$ cat config.mk
export PLATFORM = ihp-sg13g2
export DESIGN_NAME = fpa_pipe
export DESIGN_NICKNAME = d
export VERILOG_FILES = /design/src/rtl/fpa_pipe.sv
export SDC_FILE = /design/constraint.sdc
export NUM_CORES = 1
export LEC_CHECK = 0
export BUFFER_PORTS_ARGS = -buffer_cell sg13g2_buf_2
export CAP_MARGIN = 20
export CELL_PAD_IN_SITES_DETAIL_PLACEMENT = 2
export CELL_PAD_IN_SITES_GLOBAL_PLACEMENT = 2
export CORE_AREA = 18 18 323 326
export DETAILED_ROUTE_END_ITERATION = 12
export DIE_AREA = 0 0 341 344
export PLACE_DENSITY = 0.83
export SLEW_MARGIN = 0
export SYNTH_ARGS = -nofsm -noshare
export SYNTH_HDL_FRONTEND = slang
export SYNTH_HIERARCHICAL = 1
export SYNTH_SLANG_ARGS = --single-unit
$ cat constraint.sdc
create_clock -name clk -period 10.3 [get_ports clk]
set_input_delay 0 -clock clk [delete_from_list [all_inputs] [get_ports clk]]
set_output_delay 0 -clock clk [all_outputs]
set_load 0.05 [all_outputs]
$ cat src/rtl/fpa_pipe.sv
// fpa: combinational IEEE-754 single-precision adder, round-to-nearest-even, subnormals kept.
// NaN inputs propagate quietened; inf - inf yields the canonical quiet NaN 0x7FC00000.
module fpa (
  input  logic [31:0] number_A,
  input  logic [31:0] number_B,
  output logic [31:0] number_out
);
  logic        big_a, sx, sub, rup, a_nan, b_nan, a_inf, b_inf;
  logic [7:0]  ex_r, ey_r;
  logic [23:0] mx, my;
  logic [9:0]  ex, ey, d, sh, e;
  logic [26:0] ax, ay, al, mask, n;
  logic [27:0] s;
  logic [24:0] r;

  always_comb begin
    a_nan = (number_A[30:23] == 8'hFF) && (number_A[22:0] != 23'd0);
    b_nan = (number_B[30:23] == 8'hFF) && (number_B[22:0] != 23'd0);
    a_inf = (number_A[30:23] == 8'hFF) && (number_A[22:0] == 23'd0);
    b_inf = (number_B[30:23] == 8'hFF) && (number_B[22:0] == 23'd0);
    sub   = number_A[31] ^ number_B[31];

    // Order by magnitude so the subtraction below never goes negative.
    big_a = number_A[30:0] >= number_B[30:0];
    sx    = big_a ? number_A[31] : number_B[31];
    ex_r  = big_a ? number_A[30:23] : number_B[30:23];
    ey_r  = big_a ? number_B[30:23] : number_A[30:23];
    mx    = {ex_r != 8'd0, big_a ? number_A[22:0] : number_B[22:0]};
    my    = {ey_r != 8'd0, big_a ? number_B[22:0] : number_A[22:0]};
    ex    = (ex_r == 8'd0) ? 10'd1 : {2'b00, ex_r};
    ey    = (ey_r == 8'd0) ? 10'd1 : {2'b00, ey_r};
    d     = ex - ey;

    // Three extra LSBs hold guard, round and sticky.
    ax   = {mx, 3'b000};
    ay   = {my, 3'b000};
    mask = '0;
    if (d >= 10'd27) begin
      al = {26'd0, |my};
    end else begin
      mask = (27'd1 << d) - 27'd1;
      al   = (ay >> d) | {26'd0, |(ay & mask)};
    end
    s = sub ? ({1'b0, ax} - {1'b0, al}) : ({1'b0, ax} + {1'b0, al});

    sh = 10'd27;
    if (s[27]) begin
      n = s[27:1] | {26'd0, s[0]};
      e = ex + 10'd1;
    end else begin
      for (int i = 0; i < 27; i++) begin
        if (s[i]) sh = 10'(26 - i);
      end
      // Never normalise below the minimum exponent; what is left is subnormal.
      if (sh > ex - 10'd1) sh = ex - 10'd1;
      n = s[26:0] << sh;
      e = n[26] ? (ex - sh) : 10'd0;
    end

    rup = n[2] & (n[1] | n[0] | n[3]);
    r   = {1'b0, n[26:3]} + {24'd0, rup};
    if (r[24])                     e = e + 10'd1;
    else if (e == 10'd0 && r[23])  e = 10'd1;

    if (a_nan)                      number_out = number_A | 32'h0040_0000;
    else if (b_nan)                 number_out = number_B | 32'h0040_0000;
    else if (a_inf && b_inf && sub) number_out = 32'h7FC0_0000;
    else if (a_inf)                 number_out = number_A;
    else if (b_inf)                 number_out = number_B;
    else if (s == 28'd0)            number_out = {number_A[31] & number_B[31], 31'd0};
    else if (e >= 10'd255)          number_out = {sx, 8'hFF, 23'd0};
    else                            number_out = {sx, e[7:0], r[22:0]};
  end
endmodule

// fpa_pipe: tagged add/sub around fpa; LATENCY cycles from acceptance to out_valid.
// Whole pipe freezes while a result waits on out_ready; in_ready = !stall, bubbles are kept.
module fpa_pipe #(
  parameter int LATENCY = 2,
  parameter int TAG_W   = 4
) (
  input  logic             clk,
  input  logic             rst_n,
  input  logic             in_valid,
  output logic             in_ready,
  input  logic [31:0]      number_A,
  input  logic [31:0]      number_B,
  input  logic             op,
  input  logic [TAG_W-1:0] in_tag,
  output logic             out_valid,
  input  logic             out_ready,
  output logic [31:0]      number_out,
  output logic [TAG_W-1:0] out_tag,
  output logic [2:0]       flags
);
  localparam int NP = LATENCY - 1;

  logic             stall, v_q;
  logic [31:0]      a_q, b_q, sum;
  logic [TAG_W-1:0] tag_q;
  logic [2:0]       sum_flags;
  logic [31:0]      res_q  [NP];
  logic [TAG_W-1:0] rtag_q [NP];
  logic [2:0]       rflg_q [NP];
  logic [NP-1:0]    rv_q;

  assign stall      = rv_q[NP-1] && !out_ready;
  assign in_ready   = !stall;
  assign out_valid  = rv_q[NP-1];
  assign number_out = res_q[NP-1];
  assign out_tag    = rtag_q[NP-1];
  assign flags      = rflg_q[NP-1];

  fpa u_fpa (.number_A(a_q), .number_B(b_q), .number_out(sum));

  always_comb begin
    sum_flags = 3'b000;
    if (sum[30:23] == 8'hFF)      sum_flags = (sum[22:0] != 23'd0) ? 3'b100 : 3'b010;
    else if (sum[30:0] == 31'd0)  sum_flags = 3'b001;
  end

  always_ff @(posedge clk) begin
    if (!rst_n) begin
      v_q   <= 1'b0;
      a_q   <= '0;
      b_q   <= '0;
      tag_q <= '0;
      rv_q  <= '0;
      for (int i = 0; i < NP; i++) begin
        res_q[i]  <= '0;
        rtag_q[i] <= '0;
        rflg_q[i] <= '0;
      end
    end else if (!stall) begin
      v_q      <= in_valid;
      a_q      <= number_A;
      b_q      <= {number_B[31] ^ op, number_B[30:0]};
      tag_q    <= in_tag;
      rv_q[0]  <= v_q;
      res_q[0] <= sum;
      rtag_q[0] <= tag_q;
      rflg_q[0] <= sum_flags;
      for (int i = 1; i < NP; i++) begin
        rv_q[i]   <= rv_q[i-1];
        res_q[i]  <= res_q[i-1];
        rtag_q[i] <= rtag_q[i-1];
        rflg_q[i] <= rflg_q[i-1];
      end
    end
  end
endmodule

# Word-level counts from Yosys, hierarchy flattened
# Memory sizes are Yosys's and may differ from the RTL's.
# Cells that the tools add are included.
# totals
in_bits,73
latchBits,0
reg_bits,70
mem_bits_rw,39
mem_bits_ro,0
out_inout_bits,41
wordCells,127
memories,3
# memory_table
memory,words,width,rd,rd_clocked_by_memory_dff,wr,line,rtl
res_q,1,32,1,0,1,102,logic [31:0] res_q [NP];
rtag_q,1,4,1,0,1,103,logic [TAG_W-1:0] rtag_q [NP];
rflg_q,1,3,1,0,1,104,logic [2:0] rflg_q [NP];
# classes
div_mod_pow,0
eq_ne,3
magnitude_cmp,4
bitwise_logic,9
shift,3
addsub,9
n_mux,64
n_reduce_logical,27
mul,0
# op_table
operator,count
$mux W32,7
$mux W5,16
$mux W10,7
$reduce_bool A23 Y1,3
$mux W27,2
$or A27 B1 Y27,2
$logic_not A23 Y1,2
$mux W23,2
$mux W4,9
$mux W8,4
$reduce_or A32 Y1,1
$ge A31 B31 Y1,1
$logic_not A31 Y1,1
$mux W31,1
$add A27 B27 Y28,1
$logic_not A28 Y1,1
$mux W28,1
$sub A27 B27 Y28,1
$and A27 B27 Y27,1
$reduce_or A27 Y1,1
$shl A1 B10 Y27 const A,1
$shl A27 B10 Y27,1
$shr A27 B10 Y27,1
$sub A27 B1 Y27 const B,1
22 further kinds,51

# Depth between registers and ports, before layout
# Gate-level depths: netlist (run 1).
# logic_depth
word_depth,65
ltp_mapped,65
mapped_depth_nobuf,39

# By module
# The synthesis (run 1) kept the hierarchy.
# by_module_without_submodules
mod,seq_area_each_um2,cells_each,area_each_um2,instances
fpa,0.0,2659,28603.4,1
fpa_pipe,5339.8,373,9046.6,1

# Worst setup path before layout (run 1)
# Ideal clock, no wire load.
# synth_timing
kind,register to register
from,reg b_q[28]
to,mem rflg_q[0][1]
slack_ns,2.892
path_buffers,20
t_required_ns,10.170
arrival_ns,7.278
setup_ns,0.130
synth_period_minus_slack_ns,7.408
stages_incl_launch_ff,60
cell_sequence,dfrbpq_1 > buf_16 > xnor2_1 > and3_2 > nand3_1 > buf_2 > nor3_2 > or4_1 > buf_8 > mux2_2 > a21o_2 > buf_8 > xnor2_1 > buf_8 > and4_2 > buf_8 > nand4_1 > buf_4 > (+24 left out) > nor2_1 > a221oi_1 > nor3_1 > nand4_1 > buf_4 > or3_1 > buf_4 > xnor2_1 > or4_1 > buf_2 > o21ai_1 > buf_8 > buf_16 > o21ai_1 > nor4_2 > nand4_1 > or2_1 > o21ai_1
# synth_via
elab_chain_cells,65
word_cells_on_any_way,91
classes_between,add/sub (9); order compare (4); eq/ne (2); shift (3); mux (53); bitwise (6); reduce/logical (14)
# synth_rtl
element,line,rtl
"start, declared",99,"logic [31:0] a_q, b_q, sum;"
"start signal, assigned",137,"b_q <= {number_B[31] ^ op, number_B[30:0]};"
$ge A31 B31 Y1,24,big_a = number_A[30:0] >= number_B[30:0];
$mux W8 (on tied branches),"26, 27",
$logic_not A8 Y1 (on tied branches),"30, 31",
$mux W8 (on tied branches),"30, 31",
$sub A10 B10 Y10,32,d = ex - ey;
$shl A1 B10 Y27,41,mask = (27'd1 << d) - 27'd1;
$sub A27 B1 Y27,41,
$and A27 B27 Y27,42,"al = (ay >> d) | {26'd0, |(ay & mask)};"
(+49 left out),n/a,
$mux W32,68,else if (a_inf) number_out = number_A;
$mux W32,67,else if (a_inf && b_inf && sub) number_out = 32'h7FC0_0000;
$mux W32 *,66,else if (b_nan) number_out = number_B | 32'h0040_0000;
$mux W32 *,65,if (a_nan) number_out = number_A | 32'h0040_0000;
net sum[11],99,
$reduce_bool A23 Y1 *,118,if (sum[30:23] == 8'hFF) sum_flags = (sum[22:0] != 23'd0) ? 3'b100 : 3'b010;
$mux W3 * (2 in a row),118,
$mux W3 (no line) *,n/a,
"end, declared",104,
# The timed path passes the listed nets; every way through them passes the cells marked *. The select of a mux whose other input is x is not followed.

# Worst setup path in the final report (run 1)
# layout_timing
from,reg a_q[25]
to,mem rflg_q[0][1]
# layout_via
elab_chain_cells,65
word_cells_on_any_way,91
classes_between,add/sub (9); order compare (4); eq/ne (2); shift (3); mux (53); bitwise (6); reduce/logical (14)
# layout_rtl
element,line,rtl
"start, declared",99,
"start signal, assigned",136,a_q <= number_A;
$ge A31 B31 Y1,24,
$mux W8 (on tied branches),"26, 27",
$logic_not A8 Y1 (on tied branches),"30, 31",
$mux W8 (on tied branches),"30, 31",
$sub A10 B10 Y10,32,
$shl A1 B10 Y27,41,
$sub A27 B1 Y27,41,
$and A27 B27 Y27,42,
(+49 left out),n/a,
$mux W32,68,
$mux W32,67,
$mux W32,66,
$mux W32 *,65,
net sum[17],99,
$reduce_bool A23 Y1 *,118,
$mux W3 * (2 in a row),118,
$mux W3 (no line) *,n/a,
# Marked as above.

==> results of run 1 <==
kinds of logic after synthesis:
| logic type | after synthesis |
|---|---|
| and+or+nand+nor | 1290 |
| AOI/OAI and AO/OA | 713 |
| buffers and inverters | 523 |
| muxes | 288 |
| DFF | 109 |
| xor gates and xnor gates | 108 |
| other | 1 |
power groups by stage:
| stage | sequential, W | clock (W) | combinational, W |
|---|---|---|---|
| after floorplan | 0.000752 | 0 | 0.00159 |
| after global placement | 0.000703 | 0 | 0.00210 |
| after detailed placement | 0.000706 | 0 | 0.00217 |
| after CTS | 0.000703 | 0.000375 | 0.00219 |
| after global routing | 0.000708 | 0.000390 | 0.00244 |
| final | 0.000704 | 0.000376 | 0.00231 |
cell usage after synthesis, drive strengths merged (49+ instances only):
| cell | n |
|---|---|
| nor4 | 61 |
| xnor2 | 77 |
| nand2b | 70 |
| and2 | 181 |
| mux2 | 267 |
| a22oi | 65 |
| a21oi | 200 |
| a221oi | 101 |
| o21ai | 230 |
| dfrbpq | 109 |
| nor2 | 223 |
| a21o | 117 |
| or2 | 49 |
| nand2 | 234 |
| inv | 73 |
| nand3 | 123 |
| buf | 450 |
| nand4 | 86 |
| nor3 | 87 |
critical path, delay by kind of cell, from the launching register on:
kind / cells / cell delay (ps)
multiplexers: 6 / 1410
flip-flops: 1 / 220
AO/OA/AOI/OAI: 11 / 1630
XOR/XNOR: 3 / 660
AND/OR/NAND/NOR: 19 / 3670
buffers and inverters: 15 / 2230
metrics by stage:
stage          total power [W]  cells
6_report               0.00339   3169
5_1_grt                0.00353   3169
4_1_cts                0.00327   3104
3_5_place_dp           0.00287   3078
3_3_place_gp           0.00280   3078
2_1_floorplan          0.00234   3140
registers in the layout, indices dropped and copies added (netlist names):
register,flops
a_q,32
b_q,32
out_valid,1
res_q,32
rflg_q,3
rtag_q,4
tag_q,4
v_q,1
timing repair:
action | 4_1_cts | 5_1_grt
resized for setup | 1 | 15
setup buffers | 2 | 63
pin swaps | 1 | 30
setup endpoints to repair | 2 | 32
gates cloned | 0 | 0
endpoints found under the hold margin | 4 | 2
hold buffers | 4 | 2
per-layer routing:
metal	wire (µm)	GRT usage, %
Metal2	68500	38.2
Metal4	15000	2.41
Metal3	61000	22.8
Metal5	425	0.0348
path summary, 6_finish.rpt:
kind,end,slack [ps],startpoint,cells after the start
max reg2reg,rflg_q[0][1],350,a_q[25],54
min reg2reg,rflg_q[0][1],310,rflg_q[0][1],2
min,a_q[7],50,number_A[7],3
max,rflg_q[0][1],350,a_q[25],54
cell type report:
class,instances,area share [%]
multi-input cells,2399,70.9
flip-flops and latches,109,14.1
repair buffers,459,9.73
tie cells,109,2.09
clock buffers,17,2.03
inverters,73,1.13
clock inverters,3,0.0431
==> out/results.ini, run 1 <==
[worst_setup_path]
critPathSlowestCell=xor2_1
crit_type=reg -> reg
worstPathRequired_ps=10400
end_kind=flop
cp.arrival_ps=10050
worst_setup_path_start_kind=flop
cpMostUsedCell=buf_1
cp_max_fo=8
max_stage_delay_ps=320

[synth]
synth_top_area_share_pct=14.2
yosysWarnings=4
synth_comb_area_leader=simple AND/OR/NAND/NOR gates
synth_cells=3032
synthSimpleGateAreaFrac_pct=31.9
synthTopCellsByArea=dfrbpq_1 (14%), mux2_1 (13%), o21ai_1 (5.5%), a21oi_1 (4.7%), nand2_1 (4.4%)
synth_seq_area_share_pct=14.2
syn-cell-area_um2=37700
synth_compound_area_share_pct=20.2
ys_ff_latch=109
yosysUniqueCellTypes=45
avgSynthCellArea_um2=12.4
yosys.area_share.xor_xnor_pct=4.16
synth_area_leader_cell=dfrbpq_1
synth-main-ff-cell=dfrbpq_1
muxShareOfSynthArea_pct=15.0

[floorplan]
initial_utilization_pct=40.4
die-height_um=344
n_tap_cell=0
io_pins=114
die_x_um=341
rows=81
fp.coreArea_um2=93200
dieArea_um2=117000

[global_routing]
grt_pass1_vias=24300
grt_max_degree=17
grt_overflow=0
grt_pass1_wl_mm=204
antenna_found_initial=1
grt_usage_pct=15.4

[power_and_ir_drop]
combPwrFrac_pct=68.1
vdd_drop_max_uv=2650
switching_share_pct=49.3
power_frac_seq_pct=20.8
p_switching_w=0.00167
pwr-share-clk_pct=11.1
leakage_nw=3530
p_int_w=0.00171
powerDensity_nw_per_um2=89.3

[clock_tree]
clkTransAtPathRegs_ps=30
cts-htree-levels=4
clkSinkCount=109
clock_path_buffers=2
cts_root_buffer=buf_16
cts_buffers=17
cts_tree=built
clk_latency_ps=230

[place]
portBuffers=113
place_area_um2=36400
place_ws_ps=58.0
place_congestion=0.601
dp_hpwl_mm=118

[sta]
hold_violations=0
skew_ps=14.9
slew_headroom_pct=70.5
min_period_ps=9950
fin_crit_sh_pct=96.6
fin_ws_ps=350
drv_fanout=1
slew_violations=0
setup_viol=0
tightest_slew_ps=739
max_freq_mhz=101
whs_ps=47.3
setup_tns_ps=0

[layout]
final_cell_mix=buf_1 (311), mux2_1 (262), o21ai_1 (230)
diodes=0
multiInputGateArea_um2=26900
fillCellCount=6633
nNetsFinal=3241
utilization_pct=40.7
area.sequential_um2=5340
layout-drive-gt1-share_pct=7.42
final_common_cell=buf_1
area_growth_pct=0.699
postLayoutCellArea_um2=37900

[routing]
first_pass_iters=5
wl_per_cell_um=45.7
antenna_left=0
routed_wirelength_mm=145
via_per_inst=7.92
vias=25100
drt_iter0_drc=2337
drc=0

[outcome]
outcome=finished with violations
violations=max-fanout violations

[min_path]
hp-class=in -> reg

[job]
drv_cap=0

Power figures use the tool's default switching activity.
==> inputs of run 2 (changes only) <==
==> config.mk (replaced) <==
export PLATFORM = ihp-sg13g2
export DESIGN_NAME = fpa_pipe
export DESIGN_NICKNAME = d
export VERILOG_FILES = /design/src/rtl/fpa_pipe.sv
export SDC_FILE = /design/constraint.sdc
export NUM_CORES = 1
export LEC_CHECK = 0
export CAP_MARGIN = 20
export CELL_PAD_IN_SITES_DETAIL_PLACEMENT = 2
export CELL_PAD_IN_SITES_GLOBAL_PLACEMENT = 2
export CORE_AREA = 18 18 319 322
export DETAILED_ROUTE_END_ITERATION = 12
export DIE_AREA = 0 0 337 340
export DONT_BUFFER_PORTS = 1
export PLACE_DENSITY = 0.83
export SYNTH_ARGS = -nofsm -noshare
export SYNTH_HDL_FRONTEND = slang
export SYNTH_HIERARCHICAL = 1
export SYNTH_SLANG_ARGS = --single-unit
==> run 2 against run 1 <==
- the flow finishes with violations (max-fanout violations, negative setup slack)
- core utilization up 1.6 points
- sequential share of layout area decreased by 0.19 points
- sequential power rose by 13%
- non-clock buffer count fell by 4
- die area fell by 2.3%
- combinational power about the same
- critical path type unchanged
- largest power group unchanged
- highest routed layer unchanged
==> out/results.ini, run 2 (synthesis results as in run 1) <==
[clock_tree]
cts_root_buffer=buf_16
cts-htree-levels=4  ; unchanged
clock_path_buffers=2  ; unchanged
cts_buffers=17  ; unchanged
clk_latency_ps=240  ; about the same
clkTransAtPathRegs_ps=30  ; about the same
clkSinkCount=109  ; unchanged
cts_tree=built

[sta]
slew_headroom_pct=65.8  ; -4.7 points
tightest_slew_ps=856  ; +118 ps
slew_violations=0  ; unchanged
skew_ps=17.4  ; +2.47 ps
fin_crit_sh_pct=102  ; +5.3 points
hold_violations=0  ; unchanged
drv_fanout=1  ; unchanged
setup_viol=3  ; +3
max_freq_mhz=95.3  ; -5.2%
min_period_ps=10500  ; +548 ps
fin_ws_ps=-198  ; -548 ps
setup_tns_ps=-538  ; -538 ps
whs_ps=21.0  ; -26.3 ps

[routing]
highest_layer=Metal5
drt_iter0_drc=3461  ; +48%
vias=27300  ; +9.0%
via_per_inst=8.63  ; +9.1%
routed_wirelength_mm=172  ; +19%
drt-metal2-wl_mm=75.4  ; +10%
drc=0  ; unchanged
first_pass_iters=6  ; +1
wl_per_cell_um=54.3  ; +19%
route.metal4.wl_mm=30.2  ; +100%
antenna_left=0  ; unchanged
wl_metal3_mm=65.5  ; +7.4%

[global_routing]
antenna_found_initial=2  ; +1
grt_usage_pct=17.0  ; +1.6 points
grt_pass1_wl_mm=218  ; +6.8%
grt_overflow=0  ; unchanged
grt_max_degree=107  ; +90
grt_pass1_vias=24800  ; +2.3%

[floorplan]
initial_utilization_pct=41.4  ; +1.0 points
fp.coreArea_um2=90900  ; -2.5%
die-height_um=340  ; -1.2%
n_tap_cell=0  ; unchanged
die_x_um=337  ; -1.2%
io_pins=114  ; unchanged
dieArea_um2=115000  ; -2.3%
rows=80  ; -1.2%

[worst_setup_path]
path_buf_inv=14  ; -1
worstPathRequired_ps=10380  ; -20 ps
critPathTopFamily=simple AND/OR/NAND/NOR gates
regToRegStartpoint=b_q[28]
cpMostUsedCell=buf_1
crit_type=reg -> reg
end_kind=flop
startpoint=b_q[28]
critPathSlowestCell=a221oi_1
cp_max_fo=8  ; unchanged
cp.arrival_ps=10580  ; +530 ps
max_stage_delay_ps=340  ; +20 ps
worst_setup_path_start_kind=flop

[min_path]
min-delay-start=number_A[2]
hp-class=in -> reg

[outcome]
violations=max-fanout violations, negative setup slack
outcome=finished with violations

[layout]
area_growth_pct=2.01
utilization_pct=42.3  ; +1.6 points
layout-drive-gt1-share_pct=4.74  ; -2.7 points
final_common_cell=buf_1
nNetsFinal=3237  ; -0.12%
top_regs=a_q: 32 flops, b_q: 32 flops, res_q: 32 flops
final_cell_mix=buf_1 (344), mux2_1 (262), o21ai_1 (230)

[place]
portBuffers=0  ; -100%
place_congestion=0.604  ; +0.53%
dp_hpwl_mm=115  ; -2.1%

[power_and_ir_drop]
vdd_drop_max_uv=3230  ; +21%
leakage_nw=3390  ; -4.1%
total_power_w=0.00353  ; +4.1%
powerDensity_nw_per_um2=91.8  ; +2.8%

[job]
drv_cap=0  ; unchanged

## run 2: cell count changes in the layout (fill, tap and decap cells not counted), moves of 5 or more
cell / change
buf_2: -101
dlygate4sd3_1: +57
nor4_1: -6
a21oi_2: +5
a21oi_1: -5
buf_1: +33
nor4_2: +6
## run 2: final cells by class
type / instances / area, µm²
repair buffers: 455 / 4080
fillers: 6345 / 52500
multi-input cells: 2399 / 27000
clock inverters: 3 / 16.3
tie cells: 109 / 791
clock buffers: 17 / 771
inverters: 73 / 428
flip-flops and latches: 109 / 5340
diodes: 2 / 10.9
## run 2: final timing paths
| check | cells after the start | slack [ps] | endpoint |
|---|---|---|---|
| worst max-delay path | 53 | -200 | rflg_q[0][0] |
| worst min-delay path | 2 | 20 | a_q[2] |
| worst max register to register | 53 | -200 | rflg_q[0][0] |
| worst min register to register | 2 | 400 | out_valid |
## run 2: routing by layer
metal | GRT usage (%) | up-vias
Metal3 | 24.3 | 2704
Metal2 | 41.0 | 13600
Metal5 | 0.0180 | -
Metal4 | 4.77 | 114
Metal1 | - | 10900
## run 2: stage by stage
stage | cell area, µm² | cells | worst slack (ps)
final | 38400 | 3167 | -198
after global placement | 35300 | 2956 | 635
after detailed placement | 35300 | 2956 | 17.3
after floorplan | 38400 | 3140 | 2890
after global routing | 38400 | 3167 | -537
after CTS | 37100 | 3040 | 168
## run 2: what timing repair did
item,in CTS,in global routing
gates resized for setup,0,31
hold buffers,61,2
setup endpoints to repair,3,34
setup buffers,3,103
endpoints found under the hold margin,105,2
pin swaps,3,48
## run 2: power breakdown
part           total [W]  switching (W)  internal (W)
registers       0.000793       0.000138      0.000656
logic            0.00232        0.00150      0.000819
clock network   0.000410       0.000167      0.000240
total            0.00353        0.00181       0.00171
==> inputs of run 3 (changes only) <==
--- a/config.mk
+++ b/config.mk
@@ -13,6 +13,7 @@
 export DIE_AREA = 0 0 337 340
 export DONT_BUFFER_PORTS = 1
 export PLACE_DENSITY = 0.83
+export SETUP_SLACK_MARGIN = 0.2
 export SYNTH_ARGS = -nofsm -noshare
 export SYNTH_HDL_FRONTEND = slang
 export SYNTH_HIERARCHICAL = 1
==> run 3 against run 2 <==
- the run still ends with max-fanout violations, negative setup slack unresolved
- critical path depth rose by 4
- cell area up 0.48%
- fmax up 1.1%
- count of clock-buffer cells in the layout unchanged
- flip-flop and latch count unchanged
- critical path type unchanged
- core utilization grew 0.20 points
- via count down 0.25%
- clock power about the same
- first-iteration DRC count is 6.0% higher
- power hardly changed
- combinational power is essentially flat
- sequential share of layout area fell by 0.067 points
==> out/results.ini, run 3 (synthesis results as in run 1) <==
[clock_tree]
cts_root_buffer=buf_16
cts-htree-levels=4  ; unchanged
clkTransAtPathRegs_ps=30  ; about the same
clock_path_buffers=2  ; unchanged
clkSinkCount=109  ; unchanged
cts_buffers=17  ; unchanged
clk_latency_ps=240  ; about the same
cts_tree=built

[global_routing]
grt_pass1_wl_mm=219  ; +0.39%
antenna_found_initial=3  ; +1
grt_pass1_vias=24800  ; -0.15%
grt_max_degree=107  ; unchanged
grt_usage_pct=17.1  ; +0.066 points
grt_overflow=0  ; unchanged

[worst_setup_path]
startpoint=b_q[22]
max_stage_delay_ps=360  ; +20 ps
worstReg2RegEnd=rflg_q[0][1]
crit_type=reg -> reg
worstPathRequired_ps=10360  ; -20 ps
end_kind=flop
regToRegStartpoint=b_q[22]
worst_setup_path_start_kind=flop
cpMostUsedCell=buf_1
r2r_slack_ps=-90  ; +110 ps
critPathSlowestCell=nor4_1
r2r_cells=57  ; +7.5%
cp.arrival_ps=10450  ; -130 ps
cp-endpoint=rflg_q[0][1]
cp_max_fo=8  ; unchanged

[power_and_ir_drop]
total_power_w=0.00353  ; about the same
leakage_nw=3380  ; -0.20%
powerDensity_nw_per_um2=91.3  ; -0.50%
vdd_drop_max_uv=2020  ; -37%

[sta]
slew_headroom_pct=64.9  ; -0.98 points
skew_ps=14.8  ; -2.60 ps
tightest_slew_ps=881  ; +24.6 ps
fin_ws_ps=-86.2  ; +112 ps
min_period_ps=10390  ; -112 ps
fin_crit_sh_pct=101  ; -1.1 points
slew_violations=0  ; unchanged
drv_fanout=1  ; unchanged
whs_ps=19.9  ; -1.09 ps
max_freq_mhz=96.3  ; +1.1%
hold_violations=0  ; unchanged
setup_viol=2  ; -1

[place]
portBuffers=0  ; unchanged
dp_hpwl_mm=115  ; unchanged
place_congestion=0.604  ; unchanged
dp_cells=2956  ; unchanged

[outcome]
outcome=finished with violations
violations=max-fanout violations, negative setup slack

[layout]
area.sequential_um2=5340  ; unchanged
fillCellCount=6341  ; -0.063%
final_cell_mix=buf_1 (337), mux2_1 (262), o21ai_1 (230)
layout-drive-gt1-share_pct=5.54  ; +0.80 points
nNetsFinal=3251  ; +0.43%
area_growth_pct=2.50
utilization_pct=42.5  ; +0.20 points
final_common_cell=buf_1
multiInputGateArea_um2=27000  ; about the same
stdcell_count=3183  ; +0.51%
top_regs=a_q: 32 flops, b_q: 32 flops, res_q: 32 flops

[routing]
antenna_left=0  ; unchanged
drt_iter0_drc=3667  ; +6.0%
via_per_inst=8.57  ; -0.75%
drc=0  ; unchanged
vias=27300  ; -0.25%
wl_per_cell_um=53.9  ; -0.82%
first_pass_iters=5  ; -1
routed_wirelength_mm=171  ; -0.32%

[floorplan]
initial_utilization_pct=41.4  ; unchanged
n_tap_cell=0  ; unchanged
dieArea_um2=115000  ; unchanged
rows=80  ; unchanged
io_pins=114  ; unchanged
die-height_um=340  ; unchanged
fp.coreArea_um2=90900  ; unchanged
die_x_um=337  ; unchanged

[min_path]
hp-class=in -> reg

[job]
drv_cap=0  ; unchanged

[run 3: changes by cell type in the layout (fill, tap and decap cells not counted), sizes merged]
cell / delta
buf: +15
antennanp: +2
dlygate4sd3: -1
[run 3: metal layers]
layer / track usage, % / wire [µm] / up-vias
Metal1: - / - / 11000
Metal2: 41.5 / 74900 / 13500
Metal3: 24.0 / 65500 / 2638
Metal4: 4.82 / 30300 / 150
Metal5: 0.0180 / 760 / -
[run 3: metrics by stage]
stage / instance area, µm² / setup slack, ps / setup TNS (ps)
detailed placement: 35300 / 17.3 / 0
finish: 38600 / -86.2 / -106
global route: 38600 / -335 / -736
global placement: 35300 / 635 / 0
CTS: 37200 / 205 / 0
floorplan: 38400 / 2890 / 0
[run 3: worst max-delay path, delay by kind of cell (launching register included)]
kind | cells | cell delay [ps]
AND/OR/NAND/NOR | 17 | 3210
buffers and inverters | 18 | 2810
AO/OA/AOI/OAI | 15 | 2730
multiplexers | 3 | 640
XOR/XNOR | 4 | 550
flip-flops | 1 | 250
[run 3: repair_timing]
item / 4_1_cts / 5_1_grt
setup endpoints to repair: 5 / 34
pin swaps: 4 / 56
setup buffers: 5 / 118
resized for setup: 2 / 46
hold buffers: 61 / 1
endpoints found under the hold margin: 105 / 1
[run 3: final cells by class]
| cell class | count | share of cell area, % |
|---|---|---|
| inverters | 73 | 1.11 |
| flip-flops and latches | 109 | 13.8 |
| clock buffers | 17 | 2.00 |
| diodes | 4 | 0.0564 |
| clock inverters | 3 | 0.0423 |
| tie cells | 109 | 2.05 |
| repair buffers | 469 | 11.0 |
| multi-input cells | 2399 | 69.9 |
[run 3: report_power, final]
group          internal, W  total (W)  switching, W
clock             0.000240   0.000413      0.000170
combinational     0.000824    0.00232       0.00150
sequential        0.000656   0.000792      0.000136
total              0.00172    0.00353       0.00180
[run 3: how the worst min path moves through the flow]
stage               cells past startpoint  slack [ps]         start      endpoint
floorplan                               2         200   number_A[0]        a_q[0]
global placement                        1         130         rst_n  res_q[0][17]
detailed placement                      1         120         rst_n  res_q[0][31]
CTS                                     2         0.2  number_B[22]       b_q[22]
global route                            2           8   number_A[0]        a_q[0]
finish                                  2          20  number_A[29]       a_q[29]
